===== src/rtl/graph_defs.sv =====
// Shared object-list definitions: record layout, object types, colours,
// list geometry and the command op codes used by the list writer.
package graph_defs;

  localparam int OBJ_WIDTH = 66;
  localparam int MAX_LEN   = 16;
  localparam int LEN_BITS  = 6;
  localparam int IDX_BITS  = $clog2(MAX_LEN);

  // Object types; anything at or above 4 is treated as a terminator by the renderer
  typedef enum logic [3:0] {
    OBJ_NONE      = 4'd0,
    OBJ_RECTANGLE = 4'd1,
    OBJ_CIRCLE    = 4'd2,
    OBJ_ROUNDRECT = 4'd3
  } obj_type_e;

  // Field bounds inside one object record
  localparam int TYPE_L   = 65;
  localparam int TYPE_R   = 62;
  localparam int X_L      = 61;
  localparam int X_R      = 52;
  localparam int Y_L      = 51;
  localparam int Y_R      = 42;
  localparam int WIDTH_L  = 41;
  localparam int WIDTH_R  = 32;
  localparam int HEIGHT_L = 31;
  localparam int HEIGHT_R = 22;
  localparam int RADIUS_L = 21;
  localparam int RADIUS_R = 12;
  localparam int COLOR_L  = 11;
  localparam int COLOR_R  = 0;

  // Common 12-bit RGB colours
  localparam logic [11:0] COLOR_BLACK = 12'h000;
  localparam logic [11:0] COLOR_RED   = 12'hF00;
  localparam logic [11:0] COLOR_GREEN = 12'h0F0;
  localparam logic [11:0] COLOR_BLUE  = 12'h00F;
  localparam logic [11:0] COLOR_WHITE = 12'hFFF;

  // Sequencer command op codes
  typedef enum logic [1:0] {
    OP_APPEND = 2'd0,
    OP_WRITE  = 2'd1,
    OP_CLEAR  = 2'd2,
    OP_COMMIT = 2'd3
  } op_e;

  // Writer control states
  typedef enum logic [1:0] {
    ST_IDLE      = 2'd0,
    ST_CLEAR     = 2'd1,
    ST_WAIT_SYNC = 2'd2
  } state_e;

  // Assemble one object record from its fields
  function automatic logic [OBJ_WIDTH-1:0] make_obj(
    input logic [3:0]  obj_type,
    input logic [9:0]  x,
    input logic [9:0]  y,
    input logic [9:0]  width,
    input logic [9:0]  height,
    input logic [9:0]  radius,
    input logic [11:0] color
  );
    return {obj_type, x, y, width, height, radius, color};
  endfunction

endpackage


===== src/rtl/obj_list_writer.sv =====
// Double-buffered object list writer: commands edit a shadow list which is
// copied to the displayed front list only at a frame boundary.
module obj_list_writer
  import graph_defs::*;
(
  input  logic                          clk,
  input  logic                          rst,
  input  logic                          cmd_valid,
  output logic                          cmd_ready,
  input  logic [1:0]                    cmd_op,
  input  logic [LEN_BITS-1:0]           cmd_idx,
  input  logic [OBJ_WIDTH-1:0]          cmd_obj,
  input  logic                          frame_sync,
  output logic [OBJ_WIDTH*MAX_LEN-1:0]  obj_arr_packed,
  output logic [LEN_BITS-1:0]           arr_len,
  output logic                          cmd_err,
  output logic                          commit_done
);

  localparam logic [LEN_BITS-1:0] MAX_LEN_L = LEN_BITS'(MAX_LEN);
  localparam logic [IDX_BITS-1:0] CLR_LAST  = IDX_BITS'(MAX_LEN - 1);

  state_e                 state_q, state_d;
  logic [OBJ_WIDTH-1:0]   shadow_q [MAX_LEN];
  logic [OBJ_WIDTH-1:0]   shadow_d [MAX_LEN];
  logic [OBJ_WIDTH-1:0]   front_q  [MAX_LEN];
  logic [OBJ_WIDTH-1:0]   front_d  [MAX_LEN];
  logic [LEN_BITS-1:0]    shadow_len_q, shadow_len_d;
  logic [LEN_BITS-1:0]    front_len_q, front_len_d;
  logic [IDX_BITS-1:0]    clr_idx_q, clr_idx_d;
  logic                   cmd_ready_q, cmd_ready_d;
  logic                   cmd_err_q, cmd_err_d;
  logic                   commit_done_q, commit_done_d;
  logic                   obj_is_none;

  assign obj_is_none = (cmd_obj[TYPE_L:TYPE_R] == 4'(OBJ_NONE));

  // Next-state logic: command decode, one-entry-per-cycle clear, sync-gated swap
  always_comb begin
    state_d       = state_q;
    shadow_d      = shadow_q;
    front_d       = front_q;
    shadow_len_d  = shadow_len_q;
    front_len_d   = front_len_q;
    clr_idx_d     = clr_idx_q;
    cmd_err_d     = 1'b0;
    commit_done_d = 1'b0;
    case (state_q)
      ST_IDLE: begin
        if (cmd_valid) begin
          case (op_e'(cmd_op))
            OP_APPEND: begin
              if ((shadow_len_q < MAX_LEN_L) && !obj_is_none) begin
                shadow_d[shadow_len_q[IDX_BITS-1:0]] = cmd_obj;
                shadow_len_d = shadow_len_q + LEN_BITS'(1);
              end else begin
                cmd_err_d = 1'b1;
              end
            end
            OP_WRITE: begin
              if ((cmd_idx < shadow_len_q) && !obj_is_none) begin
                shadow_d[cmd_idx[IDX_BITS-1:0]] = cmd_obj;
              end else begin
                cmd_err_d = 1'b1;
              end
            end
            OP_CLEAR: begin
              shadow_len_d = '0;
              clr_idx_d    = '0;
              state_d      = ST_CLEAR;
            end
            default: begin
              state_d = ST_WAIT_SYNC;
            end
          endcase
        end
      end
      ST_CLEAR: begin
        shadow_d[clr_idx_q] = '0;
        if (clr_idx_q == CLR_LAST) begin
          state_d = ST_IDLE;
        end else begin
          clr_idx_d = clr_idx_q + IDX_BITS'(1);
        end
      end
      ST_WAIT_SYNC: begin
        if (frame_sync) begin
          front_d       = shadow_q;
          front_len_d   = shadow_len_q;
          commit_done_d = 1'b1;
          state_d       = ST_IDLE;
        end
      end
      default: begin
        state_d = ST_IDLE;
      end
    endcase
    cmd_ready_d = (state_d == ST_IDLE);
  end

  // State and list registers with synchronous reset back to an empty list
  always_ff @(posedge clk) begin
    if (rst) begin
      state_q       <= ST_IDLE;
      shadow_len_q  <= '0;
      front_len_q   <= '0;
      clr_idx_q     <= '0;
      cmd_ready_q   <= 1'b1;
      cmd_err_q     <= 1'b0;
      commit_done_q <= 1'b0;
      for (int i = 0; i < MAX_LEN; i++) begin
        shadow_q[i] <= '0;
        front_q[i]  <= '0;
      end
    end else begin
      state_q       <= state_d;
      shadow_len_q  <= shadow_len_d;
      front_len_q   <= front_len_d;
      clr_idx_q     <= clr_idx_d;
      cmd_ready_q   <= cmd_ready_d;
      cmd_err_q     <= cmd_err_d;
      commit_done_q <= commit_done_d;
      for (int i = 0; i < MAX_LEN; i++) begin
        shadow_q[i] <= shadow_d[i];
        front_q[i]  <= front_d[i];
      end
    end
  end

  // Flatten the front register array onto the packed output bus
  always_comb begin
    obj_arr_packed = '0;
    for (int i = 0; i < MAX_LEN; i++) begin
      obj_arr_packed[i*OBJ_WIDTH +: OBJ_WIDTH] = front_q[i];
    end
  end

  assign cmd_ready   = cmd_ready_q;
  assign arr_len     = front_len_q;
  assign cmd_err     = cmd_err_q;
  assign commit_done = commit_done_q;

endmodule


===== config.mk =====
export PLATFORM = ihp-sg13g2
export DESIGN_NAME = obj_list_writer
export DESIGN_NICKNAME = d
export VERILOG_FILES = /design/src/rtl/graph_defs.sv /design/src/rtl/obj_list_writer.sv
export SDC_FILE = /design/constraint.sdc
export NUM_CORES = 2
export LEC_CHECK = 0
export BUFFER_PORTS_ARGS = -buffer_cell sg13g2_buf_4
export CAP_MARGIN = 0
export CORE_UTILIZATION = 35
export CTS_CLUSTER_SIZE = 6
export DETAILED_ROUTE_END_ITERATION = 7
export MAX_ROUTING_LAYER = Metal4
export PLACE_DENSITY = 0.55
export SETUP_SLACK_MARGIN = 0.05
export SYNTH_ARGS = -nofsm -noshare
export SYNTH_HDL_FRONTEND = slang
export SYNTH_SLANG_ARGS = --single-unit

===== constraint.sdc =====
create_clock -name clk -period 2.04 [get_ports clk]
set_clock_uncertainty 0.05 [all_clocks]
set_input_delay 0.306 -clock clk [delete_from_list [all_inputs] [get_ports clk]]
set_output_delay 0.306 -clock clk [all_outputs]
set_load 0.01 [all_outputs]

# == After elaboration in Yosys (flattened, before gate mapping) ==
# Cells that the tools add are included.
# totals
register_bits,2133
out_inout_bits,1065
inputBits,78
word_cells,116
# op_classes
mux,28
n_addsub,2
n_lt_le_gt_ge,8
eq_ne,12
bitwise,8
reduce_logical,19
# ops
cell,count
$pmux W1056 S2,2
$mux W1056,3
$bwmux W1056,2
$and A1056 B1056 Y1056,1
$not A1056 Y1056,1
$demux W66 S4,3
$mux W66,3
$ge A5 B5 Y1 const B,3
$lt A5 B1 Y1 const B,3
$not A4 Y5,3
$mux W4,3
$pmux W6 S2,1
$pmux W4 S2,1
$reduce_and A4 Y1,2
$add A6 B1 Y6 const B,1
$logic_not A2 Y1,3
$lt A6 B5 Y1 const B,1
$lt A6 B6 Y1,1
$mux W2,3
$mux W6,1
$ne A2 B2 Y1 const B,3
$ne A3 B3 Y1 const B,2
$pmux W2 S3,1
$logic_and A1 B1 Y1,5
other kinds (17),25

# == Logic depth before layout (Yosys ltp) ==
# depth
ltp_word,10
mapped_depth,13
mapped_depth_nobuf,6

# == Worst setup path after synthesis ==
# No wires, ideal clock.
# synth_path
path_kind,input to register
start,input cmd_obj[64]
end,register shadow_q[355] (netlist bit)
setup_time_ns,0.117
t_required_ns,1.873
arrival_time_ns,1.494
cell_stages,12
slack_ns,0.380
n_path_buf,6
path_cell_list,buf_8 > or4_1 > buf_2 > a21oi_1 > or2_1 > buf_8 > nor3_1 > a221oi_1 > buf_4 > buf_16 > buf_16 > a21o_1
# synth_via
elab_chain_cells,5
elab_cells_between_ends,7
classes_between,eq/ne (2); reduce/logical (5)
# synth_rtl
item,line_no,text
from (decl),obj_list_writer.sv:12,"input logic [OBJ_WIDTH-1:0] cmd_obj,"
$logic_not A4 Y1 *,obj_list_writer.sv:36,assign obj_is_none = (cmd_obj[TYPE_L:TYPE_R] == 4'(OBJ_NONE));
$logic_not A1 Y1 *,"obj_list_writer.sv:53, obj_list_writer.sv:61",
"$logic_and A1 B1 Y1, on equally long branches","obj_list_writer.sv:61, obj_list_writer.sv:53",
$ne A3 B3 Y1 (no source line),-,
$reduce_and A5 Y1 (no source line) *,-,
"to (signal, indexed assignment)",obj_list_writer.sv:124,shadow_q[i] <= shadow_d[i];
to (decl),obj_list_writer.sv:24,logic [OBJ_WIDTH-1:0] shadow_q [MAX_LEN];
# Mark *: on every way between the ends. The rest lies on a longest branch, timed or not.
# A chain may end at the register's enable or synchronous reset.

# == Worst setup path in the final report ==
# layout_path
start,input cmd_op[0]
end,register shadow_q[838] (netlist bit)
# layout_via
elab_chain_cells,4
elab_cells_between_ends,9
classes_between,eq/ne (4); mux (3); reduce/logical (2)
# layout_rtl
item,line_no,text
from (decl),obj_list_writer.sv:10,"input logic [1:0] cmd_op,"
$eq A2 B1 Y1 or $logic_not A2 Y1 (tied branches),obj_list_writer.sv:51,case (op_e'(cmd_op))
$pmux W1056 S2,obj_list_writer.sv:51,
$mux W1056,obj_list_writer.sv:50,if (cmd_valid) begin
$pmux W1056 S2,obj_list_writer.sv:48,case (state_q)
# Parallel ways exist; a longest one is shown, timed or not. The select of a mux whose other input is x is not followed.

==> out/results.txt <==
status - complete, but fails checks
failing checks - max-fanout violations
Hold Path End - obj_arr_packed[25]$_SDFFE_PP0P_
Syn Inst Count - 9100
Hold Path Stages - 2
total of warnings raised by yosys - 1
Root Buffer - buf_16
CTS tree - built
CTS H-tree lvls - 6
final max-slew violation count - 0
via count - 77.49k
RSZ-0062 raised after global routing - true
crit-path max FO - 8
Num CTS Buffers - 437
Worst Tran Pin Value - 0.5953 ns
WL/cell - 38.45 µm
PortBufs - 1142
Layout Utilization - 48.42%
Hold WS - 0.2378 ns
register area share after synthesis - 62.58%
TritonCTS Sinks - 2133
critical path required time - 2.33 ns
CP Class - primary input to register
synthesis-stage register bit count - 2133
critical path capture point type - register
Hold Vio Cnt, Final - 0
final-report setup violation count - 0
P&R area growth vs syn - 37.70%
pin count of the biggest net entering global routing - 17
DRT Pass-1 Iters - 6
post-synth cell types - 36
Tap Cells - 0
clock transition at the registers of the reported paths - 0.02 ns
max-cap violation count - 0
Worst VDD drop - 13170 µV
RR Startpoint - shadow_len_q[2]$_SDFFE_PP0P_
max-fanout violation count - 1
commonest non-fill, non-tap cell in the layout - nand2_1
Fmax - 521.1 MHz
relative slew slack - 76.26%
clock latency on the worst-skew pair - 0.50 ns
Clock Tree Buf Depth - 4
Die Ht - 725.7 µm
Die ar. - 526600 µm²
Multi-input gate area - 52550 µm²
Final #Nets - 13.65k
total gr overflow - 0
antenna viol nets, final - 0
RePlAce Congestion - 0.7042
r2r worst-path depth - 10
CORE AREA - 474900 µm²
RR Endpoint - shadow_q[10]$_SDFFE_PP0P_
first-pass GRT wire length - 718200 µm
hold_sp - shadow_q[1015]$_SDFFE_PP0P_
DRT iter0 DRCs - 4777
total power per unit cell area - 471.6 nW/µm²
initial core utilization - 35.16%
Worst Setup SP - cmd_op[0]
total negative setup slack - 0 ns
static leakage - 17010 nW
worst min path class - register to register
std cell rows - 182
setup slack, reg-to-reg - 0.20 ns
Final Cycle Share - 94.07%
initial antenna violation count - 8
detailed placement HPWL - 429100 µm
vias in the first global route - 80.75k
Pwr Total - 108.4 mW
width of the die - 725.7 µm
CP arrival - 2.21 ns
share of cells above drive strength 1 - 16.85%
Post-Syn Area - 167000 µm²
IO Pins - 1143
Reg area - 104500 µm²
syn_area_per_cell - 18.35 µm²
Worst setup SP type - primary input
DRT Wirelength - 523100 µm
min cycle time layout - 1.919 ns
commonest cells after routing, fill and taps aside - nand2_1 (2269), tiehi (2133), dfrbpq_1 (2132)
drt drc - 0
fill cell count - 26.85k
vias per cell - 5.696
total track usage - 16.92%
-- flip-flops by register name, summed over array words and instances (netlist names) --
| signal | count |
|---|---|
| state_q | 2 |
| arr_len | 6 |
| cmd_ready | 1 |
| obj_arr_packed | 1056 |
| shadow_q | 1056 |
| cmd_err | 1 |
| commit_done | 1 |
| clr_idx_q | 4 |
| shadow_len_q | 6 |
-- worst max-delay path by stage --
stage | cells after the start | end | slack [ns]
6_report | 13 | shadow_q[838]$_SDFFE_PP0P_ | 0.12
5_1_grt | 11 | shadow_q[584]$_SDFFE_PP0P_ | 0.01
4_1_cts | 8 | shadow_q[798]$_SDFFE_PP0P_ | 0.10
3_5_place_dp | 13 | shadow_q[376]$_SDFFE_PP0P_ | -0.37
3_3_place_gp | 11 | shadow_q[880]$_SDFFE_PP0P_ | -0.33
2_1_floorplan | 12 | shadow_q[355]$_SDFFE_PP0P_ | 0.38
-- repair_timing --
action,4_1_cts,5_1_grt
resized for setup,0,20
setup endpoints to repair,42,432
hold buffers,69,1
endpoints found under the hold margin,287,1
setup buffers,3,8
pin swaps,2,11
cloned,0,0
-- kinds of logic after synthesis --
| family | synth area share (%) |
|---|---|
| xor+xnor | 0.008694 |
| other cells | 0.004347 |
| compound gates | 16.36 |
| mux | 0.02173 |
| flops | 62.58 |
| simple gates | 15.07 |
| buf+inv | 5.955 |
-- where the power goes --
part | total [mW] | internal, mW | switching (mW)
Sequential | 56.9 | 56.8 | 0.0455
Clock | 48.1 | 33.1 | 15.0
Combinational | 3.49 | 1.04 | 2.44
Total | 108 | 91.0 | 17.4
-- metal layers --
metal   share of wire (%)  global-route usage, %  vias up  routed length (µm)
Metal1                  -                      -    39200                   -
Metal2                 48                  27.21    36580              251800
Metal3                 49                  22.04     1704              256000
Metal4                2.9                 0.3513        0               15310
Metal5                  0                      -        -                   0
-- cells in the mapped netlist, drive strengths merged --
library cell,number,area (µm²)
or2,5,47.17
nor2,26,199.6
or3,6,76.20
and2,407,3692
dfrbpq,2133,104500
a21oi,1087,9867
or4,3,43.55
tiehi,1,7.258
a22oi,10,108.5
nand2b,18,196.0
inv,7,38.10
nor3,339,3097
o21ai,1335,12110
xnor2,1,14.52
and3,66,838.3
nand3,14,127.0
a21o,400,5080
mux2,2,36.29
buf,926,9905
nor2b,13,125.2
a221oi,10,145.2
nand3b,9,114.3
nand4,5,54.43
nand2,2274,16500
nor4,3,43.55
-- cell type report --
type,count,area share [%]
Antenna cell,4,0.009470
Clock buffer,466,9.185
Inverter,7,0.01657
Multi-Input combinational cell,6033,22.86
Sequential cell,2133,45.45
Tie cell,2133,6.733
Timing Repair Buffer,2828,15.75
-- stage by stage --
stage	instance area (µm²)	setup WS, ns	std cells
6_report	229900	0.1210	13600
5_1_grt	229900	0.009809	13600
4_1_cts	229700	0.1027	13590
3_5_place_dp	207500	-0.3661	13050
3_3_place_gp	207400	-0.3277	13050
2_1_floorplan	182400	0.3795	11230
-- critical path, stage by stage --
cell and delay [ns]:
dlygate4sd3_1 0.39, buf_4 0.15, nor2b_2 0.21, buf_2 0.14, nand4_1 0.13, o21ai_1 0.11
a221oi_1 0.12, buf_2 0.14, buf_8 0.09, buf_8 0.09, buf_2 0.12, o21ai_1 0.11
o21ai_1 0.08
No activity file was read; power rests on OpenSTA's default activity.
